<file path="config.mk">
export PLATFORM = asap7
export DESIGN_NAME = vec_dot_sequencer
export DESIGN_NICKNAME = d
export VERILOG_FILES = /design/src/rtl/vec_dot_sequencer.sv
export SDC_FILE = /design/constraint.sdc
export NUM_CORES = 1
export LEC_CHECK = 0
export BUFFER_PORTS_ARGS = -buffer_cell BUFx2_ASAP7_75t_R
export CORE_MARGIN = 3
export CORE_UTILIZATION = 40
export CORNER = WC
export CTS_CLUSTER_SIZE = 24
export DETAILED_ROUTE_END_ITERATION = 10
export GPL_TIMING_DRIVEN = 0
export SYNTH_ARGS = -nofsm -noshare
export SYNTH_HDL_FRONTEND = slang
export SYNTH_SLANG_ARGS = --single-unit
</file>
<file path="constraint.sdc">
# times in ps, capacitances in fF
create_clock -name clk -period 650 [get_ports clk]
set_input_delay 0 -clock clk [delete_from_list [all_inputs] [get_ports clk]]
set_output_delay 0 -clock clk [all_outputs]
set_load 0.5 [all_outputs]
</file>
<file path="src/rtl/vec_dot_sequencer.sv">
// Sequences a shared radix-4 Booth multiplier over two streamed signed vectors and
// accumulates the returned products into a signed dot product with a valid/ready result port.
module vec_dot_sequencer #(
    parameter int MULT_W = 16,
    parameter int PROD_W = 2 * MULT_W,
    parameter int LEN_W  = 8,
    parameter int ACC_W  = PROD_W + LEN_W
) (
    input  logic                     clk,
    input  logic                     rst_n,
    input  logic                     start_i,
    input  logic [LEN_W-1:0]         vec_len_i,
    output logic                     busy_o,
    input  logic                     op_valid_i,
    output logic                     op_ready_o,
    input  logic [MULT_W-1:0]        op_a_i,
    input  logic [MULT_W-1:0]        op_b_i,
    output logic                     mul_valid_o,
    output logic [MULT_W-1:0]        mul_a_o,
    output logic [MULT_W-1:0]        mul_b_o,
    input  logic                     mul_prod_valid_i,
    input  logic [PROD_W-1:0]        mul_prod_i,
    output logic                     acc_valid_o,
    input  logic                     acc_ready_i,
    output logic signed [ACC_W-1:0]  acc_o,
    output logic                     err_o
);

    typedef enum logic [1:0] {
        IDLE,
        ISSUE,
        DRAIN,
        DONE
    } state_t;

    state_t             state;
    logic [LEN_W-1:0]   len;
    logic [LEN_W-1:0]   issue_cnt;
    logic [LEN_W-1:0]   recv_cnt;

    logic signed [ACC_W-1:0] prod_ext;
    logic                    handshake;
    logic                    accept_prod;

    assign prod_ext    = {{(ACC_W - PROD_W){mul_prod_i[PROD_W-1]}}, mul_prod_i};
    assign handshake   = op_valid_i && op_ready_o;
    assign accept_prod = mul_prod_valid_i && (state == ISSUE || state == DRAIN) && (recv_cnt != len);

    // The multiplier cannot be stalled, so products are absorbed (or flagged) in every state,
    // independently of where the issue side of the FSM currently is.
    always_ff @(posedge clk or negedge rst_n) begin
        if (!rst_n) begin
            state       <= IDLE;
            len         <= '0;
            issue_cnt   <= '0;
            recv_cnt    <= '0;
            busy_o      <= 1'b0;
            op_ready_o  <= 1'b0;
            mul_valid_o <= 1'b0;
            mul_a_o     <= '0;
            mul_b_o     <= '0;
            acc_valid_o <= 1'b0;
            acc_o       <= '0;
            err_o       <= 1'b0;
        end else begin
            mul_valid_o <= 1'b0;

            if (accept_prod) begin
                acc_o    <= acc_o + prod_ext;
                recv_cnt <= recv_cnt + LEN_W'(1);
            end else if (mul_prod_valid_i) begin
                err_o <= 1'b1;
            end

            case (state)
                IDLE: begin
                    if (start_i) begin
                        len       <= vec_len_i;
                        acc_o     <= '0;
                        issue_cnt <= '0;
                        recv_cnt  <= '0;
                        busy_o    <= 1'b1;
                        // A stray product in the start cycle still counts as an error.
                        if (!mul_prod_valid_i) begin
                            err_o <= 1'b0;
                        end
                        if (vec_len_i != '0) begin
                            state      <= ISSUE;
                            op_ready_o <= 1'b1;
                        end else begin
                            state       <= DONE;
                            acc_valid_o <= 1'b1;
                        end
                    end
                end
                ISSUE: begin
                    if (handshake) begin
                        mul_valid_o <= 1'b1;
                        mul_a_o     <= op_a_i;
                        mul_b_o     <= op_b_i;
                        issue_cnt   <= issue_cnt + LEN_W'(1);
                        if (issue_cnt == len - LEN_W'(1)) begin
                            op_ready_o <= 1'b0;
                            state      <= DRAIN;
                        end
                    end
                end
                DRAIN: begin
                    if (recv_cnt == len) begin
                        state       <= DONE;
                        acc_valid_o <= 1'b1;
                    end
                end
                DONE: begin
                    if (acc_ready_i) begin
                        state       <= IDLE;
                        acc_valid_o <= 1'b0;
                        busy_o      <= 1'b0;
                    end
                end
                default: state <= IDLE;
            endcase
        end
    end

endmodule

</file>
==> run_results.csv, run 1 <==
group,metric,value,unit
routing,vias,10810,
power_and_ir_drop,seqPwrFrac,24.5,%
setup_path,worstPathArrival,735,ps
finish,num_antenna_cells,0,
power_and_ir_drop,clkPwrFrac,7.7,%
timing,timing_hold_violations_final,0,
timing,timing.final.max_slew_violations,0,
routing,finalWirelength,3.479,mm
timing,number_of_setup_violations_in_the_final_report,5,
setup_path,crit-reg2reg-launch,"acc_o[0]$_DFF_PN0_",
timing,rsz0062_at_grt,"yes",
setup_path,reg2reg_setup_slack,-13,ps
setup_path,worst_r2r_end,"acc_o[36]$_DFF_PN0_",
die,die_h,23.67,um
grt,m3_usage,14.16,%
routing,wl_per_cell,2.232,um
placement,port_buffers,148,
power_and_ir_drop,p_leak,1697,nW
placement,hpwlAfterDp,2.686,mm
power_and_ir_drop,power.density,7166,nW/um^2
routing,post-route-drc-count,0,
die,dieWidth,23.67,um
grt,first_global_vias,9720,
finish,number_of_nets_in_the_finished_design,1505,
min_path,hold_start,"mul_prod_i[19]",
finish,finish.instance_area,161.2,sq um
routing,detail_route.vias_per_cell,6.931,
finish,commonest_cells_after_routing_fill_and_taps_aside,"BUFx2_ASAP7_75t_R, AO21x1_ASAP7_75t_R, INVx1_ASAP7_75t_R, DFFASRHQNx1_ASAP7_75t_R, TIEHIx1_ASAP7_75t_R",
yosys,ys_ff_latch,103,
yosys,post_synth_instance_area,124.9,sq um
finish,drive_above_1_share,48.01,%
timing,finClkSkew,10.54,ps
clock_network,cts.root.buffer_cell,"BUFx4_ASAP7_75t_R",
timing,timing.hold.ws,3.253,ps
grt,grt_pass1_wl,5.205,mm
job,cap_viol_max_count,0,
yosys,asyncSetResetFlopFracSynth,100.0,%
power_and_ir_drop,power_switching_share,41.24,%
grt,grt_use_m2,16.46,%
clock_network,cts_buffer_depth,2,
yosys,ys_dominant_reg_cell,"DFFASRHQNx1_ASAP7_75t_R",
outcome,failed_checks,"negative setup slack",
placement,place_congestion,0.5816,
clock_network,clk-insertion-delay-late,104,ps
timing,clock.fmax,1.508,GHz
timing,period_share,102.1,%
grt,gr-max-usage-layer,"M2",
power_and_ir_drop,p_sw,476.4,uW
timing,post-route-worst-setup-slack,-13.34,ps
placement,detailed_place.area,144.8,sq um
die,placement_rows,64,
timing,timing.slew.headroom,48.50,%
routing,antenna_violating_nets_post_route,0,
setup_path,worstSetupStartpointType,"register",
die,coreArea,304.2,sq um
timing,tightestPinTransition,164.8,ps
power_and_ir_drop,share_comb_of_total_power,67.8,%
routing,detail_route.first_pass.iterations,4,
yosys,syn_area_per_cell,0.1284,sq um
die,initial_core_util,41.06,%
die,die_area,560.3,sq um
grt,globalRoutem4Util,2.321,%
setup_path,worst_r2r_path_depth,13,
routing,drtIter0Drc,256,
yosys,yosysWarnings,1,
power_and_ir_drop,vdd.ir_drop.worst,1.860,mV
setup_path,crit_fanout,3,
setup_path,endpoint_kind,"register",
yosys,synth-seq-area-share,31.26,%
grt,track_usage,7.200,%
clock_network,cts.reportedPaths.clkPinSlew,53,ps
setup_path,cp.required,721,ps
clock_network,cts_sinks,103,
grt,maximum_number_of_pins_on_one_net_before_global_route_repair,46,
setup_path,worstSetupPathType,"register to register",
yosys,ys_types,44,
finish,most_common_cell_after_layout_fill_and_taps_aside,"BUFx2_ASAP7_75t_R",
power_and_ir_drop,p_int,677.0,uW
finish,synthToLayoutAreaGrowth,29.07,%
power_and_ir_drop,total_power,1.155,mW
yosys,synthesis.instances,973,
die,io_pins,155,
grt,grt-ovfl-total,0,
timing,min_period,663.3,ps
outcome,outcome,"finished, violations left",
min_path,timing.hold.worst_path_depth,5,
clock_network,cts-htree-levels,3,
clock_network,cts_tree,"done",
min_path,min_to,"acc_o[19]$_DFF_PN0_",
setup_path,worstSetupStartpoint,"acc_o[0]$_DFF_PN0_",
min_path,worst_min_delay_path_category,"input pin to register",
clock_network,cts_made_buffers,9,
timing,fin_tns_setup,-37.23,ps
## timing repair
action	in CTS	in global routing
setup buffers	9	10
resized for setup	4	3
cloned	0	0
pin swaps	11	8
endpoints found under the hold margin	124	1
hold buffers	170	1
setup endpoints to repair	12	13
## registers in the layout (all words and copies together), names as in the netlist
register	count
acc_o	40
mul_b_o	16
issue_cnt	8
acc_valid_o	1
state	2
mul_valid_o	1
len	8
busy_o	1
mul_a_o	16
err_o	1
recv_cnt	8
op_ready_o	1
## cell type report
class	instances	area, sq um
tie cells	103	4.505
multi-input cells	706	77.30
inverters	116	5.176
well taps	128	3.732
fillers	1676	143.0
clock buffers	11	1.298
clock inverters	5	0.9769
flip-flops and latches	103	39.05
plain buffers	47	3.514
repair buffers	340	25.65
## logic make-up after synthesis
family / count (synthesis) / synth area share (%)
compound gates: 272 / 24.29
flops: 103 / 31.26
xor+xnor: 81 / 10.44
buf+inv: 163 / 6.934
simple gates: 327 / 24.25
fa+ha+maj: 26 / 2.790
other cells: 1 / 0.03502
## worst max-delay path, stage by stage (launching register included)
cell and delay [ps]:
DFFASRHQNx1_ASAP7_75t_R 102, INVx2_ASAP7_75t_R 19, AND2x4_ASAP7_75t_R 31, FAx1_ASAP7_75t_R 56, NAND2x1_ASAP7_75t_R 22, OA211x2_ASAP7_75t_R 60, OA21x2_ASAP7_75t_R 43, OR3x1_ASAP7_75t_R 49
AO21x2_ASAP7_75t_R 45, AO211x2_ASAP7_75t_R 43, AO32x1_ASAP7_75t_R 49, XNOR2x2_ASAP7_75t_R 47, OA21x2_ASAP7_75t_R 41, NOR3x1_ASAP7_75t_R 20
## metal layers
| metal | share of wire (%) | wire [um] | vias up |
|---|---|---|---|
| M1 | - | - | 4147 |
| M2 | 40 | 1388 | 5939 |
| M3 | 47 | 1621 | 624 |
| M4 | 9.7 | 336 | 93 |
| M5 | 3.9 | 134 | 2 |
| M6 | 0 | 0 | 0 |
| M7 | 0 | 0 | - |
## metrics by stage
step | cells | utilization, % | setup WS [ps]
floorplan | 1075 | - | -0.9294
global placement | 1351 | 47.31 | -53.65
detailed placement | 1353 | 47.61 | -52.81
CTS | 1548 | 52.70 | -18.01
global route | 1559 | 52.99 | -31.88
finish | 1559 | 52.99 | -13.34
## power groups by stage
stage	Sequential [mW]	Clock, mW	Combinational [mW]
detailed placement	0.290	0	0.738
finish	0.283	0.0895	0.783
CTS	0.285	0.0914	0.776
global route	0.288	0.0956	0.823
global placement	0.290	0	0.733
floorplan	0.281	0	0.591
## Yosys cell counts, drive strengths merged, types with 2 or more instances
cell type,count,area (sq um)
AO21,118,10.35
INV,116,5.147
DFFASRHQN,103,39.05
AND3,101,8.835
AND2,84,7.407
XNOR2,70,11.27
BUF,47,3.514
NAND2,38,3.324
OA21,37,3.776
AOI21,33,3.849
OR3,32,2.799
MAJ,25,3.281
OAI21,19,2.216
OA211,17,1.983
OR2,17,1.487
NOR2,14,1.225
AO221,12,1.750
XOR2,11,1.764
OR4,10,1.021
AND4,9,0.9185
AO31,7,1.633
NAND3,7,1.123
AND5,5,0.7582
AO32,5,0.5832
AOI211,5,0.8748
NOR3,5,0.8019
OR5,5,0.5832
AO211,4,0.9331
AO22,4,0.5249
AOI22,4,0.5832
AOI221,2,0.4082
OA31,2,0.4374
OAI22,2,0.2916
## worst max path at each step
stage	depth (start not counted)	endpoint
floorplan	13	acc_o[26]$_DFF_PN0_
global route	13	acc_o[36]$_DFF_PN0_
detailed placement	13	acc_o[34]$_DFF_PN0_
finish	13	acc_o[36]$_DFF_PN0_
CTS	13	acc_o[34]$_DFF_PN0_
global placement	13	acc_o[34]$_DFF_PN0_
(Power assumes the default switching activity.)
==> inputs of run 2 (changes only) <==
CTS_BUF_LIST = BUFx16f_ASAP7_75t_R   (was unset)
==> run 2 against run 1 <==
Against the previous run: the flow still finishes with violations (negative setup slack); clock power up 60%; core utilization is 2.2 points lower; hold slack better by 1.8 ps; wire length down 3.6%; critical endpoint is now acc_o[26]$_DFF_PN0_; critical path depth stayed put.
==> run_results.csv, run 2 (same netlist as run 1, synthesis figures left out) <==
group,metric,value,unit
setup_path,worstSetupStartpointType,"register",
finish,finish.instance_area,154.5,sq um
timing,rsz0062_at_grt,"yes",
timing,timing.hold.ws,5.019,ps
timing,post-route-worst-setup-slack,-11.96,ps
power_and_ir_drop,p_leak,1594,nW
die,die_area,560.3,sq um
finish,fillers,1704,
timing,finClkSkew,7.305,ps
timing,fin_tns_setup,-35.22,ps
job,cap_viol_max_count,0,
clock_network,cts.reportedPaths.clkPinSlew,21,ps
die,dieWidth,23.67,um
finish,synthToLayoutAreaGrowth,23.69,%
setup_path,worstPathArrival,699,ps
clock_network,cts_made_buffers,9,
finish,commonest_cells_after_routing_fill_and_taps_aside,"BUFx2_ASAP7_75t_R, AO21x1_ASAP7_75t_R, INVx1_ASAP7_75t_R, DFFASRHQNx1_ASAP7_75t_R, TIEHIx1_ASAP7_75t_R",
placement,port_buffers,148,
timing,timing.slew.headroom,53.76,%
clock_network,cts_buffer_depth,2,
setup_path,cp.required,687,ps
finish,top_regs,"acc_o: 40 flops, mul_a_o: 16 flops, mul_b_o: 16 flops",
outcome,failed_checks,"negative setup slack",
timing,clock.fmax,1.511,GHz
setup_path,crit_fanout,3,
finish,largest_register_ffs,40,
grt,track_usage,6.951,%
finish,ff_latch_area,39.05,sq um
power_and_ir_drop,vdd.ir_drop.worst,2.617,mV
die,io_pins,155,
finish,number_of_nets_in_the_finished_design,1389,
finish,drive_above_1_share,43.42,%
die,die_h,23.67,um
grt,grt_pass1_wl,5.004,mm
grt,first_global_vias,9154,
finish,top_register,"acc_o",
die,placement_rows,64,
finish,most_common_cell_after_layout_fill_and_taps_aside,"BUFx2_ASAP7_75t_R",
timing,tightestPinTransition,148.0,ps
timing,period_share,101.8,%
setup_path,endpoint_kind,"register",
clock_network,cts_tree,"done",
routing,drtIter0Drc,237,
min_path,worst_min_delay_path_category,"input pin to register",
timing,timing_hold_violations_final,0,
routing,wl_per_cell,2.324,um
grt,maximum_number_of_pins_on_one_net_before_global_route_repair,46,
routing,antenna_violating_nets_post_route,0,
clock_network,cts.root.buffer_cell,"BUFx16f_ASAP7_75t_R",
placement,place_congestion,0.5816,
clock_network,clk-insertion-delay-late,70,ps
grt,grt-ovfl-total,0,
outcome,outcome,"finished, violations left",
routing,vias,10300,
clock_network,cts_sinks,103,
routing,detail_route.first_pass.iterations,4,
finish,num_antenna_cells,0,
finish,finish.utilization,50.78,%
routing,finalWirelength,3.354,mm
die,initial_core_util,41.06,%
finish,multi_input_area,77.30,sq um
routing,detail_route.vias_per_cell,7.140,
timing,timing.final.max_slew_violations,0,
power_and_ir_drop,power.density,7699,nW/um^2
setup_path,worstSetupPathType,"register to register",
die,coreArea,304.2,sq um
timing,min_period,662.0,ps
placement,detailed_place.area,144.8,sq um
routing,post-route-drc-count,0,
timing,number_of_setup_violations_in_the_final_report,4,
placement,hpwlAfterDp,2.686,mm
clock_network,cts-htree-levels,3,
power_and_ir_drop,total_power,1.189,mW
## run 2: cell count changes in the layout (fill, tap and decap cells not counted)
cell | previous run | this run
INVx2_ASAP7_75t_R | 5 | 7
BUFx8_ASAP7_75t_R | 1 | 0
BUFx3_ASAP7_75t_R | 4 | 6
BUFx16f_ASAP7_75t_R | 0 | 9
BUFx10_ASAP7_75t_R | 1 | 0
BUFx2_ASAP7_75t_R | 378 | 260
BUFx4_ASAP7_75t_R | 9 | 0
## run 2: power by group
group	switching (mW)	internal, mW
combinational	0.359	0.401
sequential	0.0550	0.230
clock	0.0638	0.0794
total	0.477	0.710
## run 2: critical path, cell delays in order, from the launching register on
cell and delay (ps):
DFFASRHQNx1_ASAP7_75t_R 92, INVx2_ASAP7_75t_R 19, AND2x4_ASAP7_75t_R 30, FAx1_ASAP7_75t_R 57
NAND2x1_ASAP7_75t_R 22, OA211x2_ASAP7_75t_R 63, OA21x2_ASAP7_75t_R 43, OR3x1_ASAP7_75t_R 51
AO21x2_ASAP7_75t_R 49, AO21x1_ASAP7_75t_R 43, AO21x1_ASAP7_75t_R 41, XNOR2x2_ASAP7_75t_R 49
AND3x1_ASAP7_75t_R 36, OA21x2_ASAP7_75t_R 32
## run 2: layout make-up
class	count	share of cell area (%)
Sequential cell	103	25.28
Multi-Input combinational cell	706	50.04
Clock inverter	7	0.7079
Clock buffer	9	1.869
Buffer	47	2.275
Timing Repair Buffer	224	11.15
Tap cell	128	2.416
Inverter	116	3.351
Tie cell	103	2.916
## run 2: metrics by stage
step           instances  setup slack (ps)
2_1_floorplan       1075           -0.9294
6_report            1443            -11.96
4_1_cts             1433            -14.51
3_3_place_gp        1351            -53.65
3_5_place_dp        1353            -52.81
5_1_grt             1443            -27.08
## run 2: worst paths after layout
path	start	slack, ps	depth (start not counted)	end
worst min register to register	acc_valid_o$_DFFE_PN0P_	87	1	acc_valid_o$_DFFE_PN0P_
worst min-delay path	op_b_i[1]	5	4	mul_b_o[1]$_DFFE_PN0P_
worst max register to register	acc_o[0]$_DFF_PN0_	-12	13	acc_o[26]$_DFF_PN0_
worst max-delay path	acc_o[0]$_DFF_PN0_	-12	13	acc_o[26]$_DFF_PN0_
min in group asynchronous	rst_n	6	4	mul_a_o[9]$_DFFE_PN0P_
max in group asynchronous	rst_n	547	5	acc_o[34]$_DFF_PN0_
## run 2: per-layer routing
layer / share of wire, % / track usage, % / routed length (um)
M7: 0 / 0 / 0
M2: 41 / 16.00 / 1360
M4: 9.6 / 2.259 / 321
M6: 0 / 0 / 0
M5: 4.0 / 2.129 / 135
M3: 46 / 13.41 / 1536
## run 2: timing repair
item / in CTS / in global routing
pin swaps: 10 / 8
setup buffers: 9 / 10
hold endpoints to repair: 71 / 0
hold buffers: 55 / 0
resized for setup: 4 / 4
setup endpoints to repair: 12 / 12
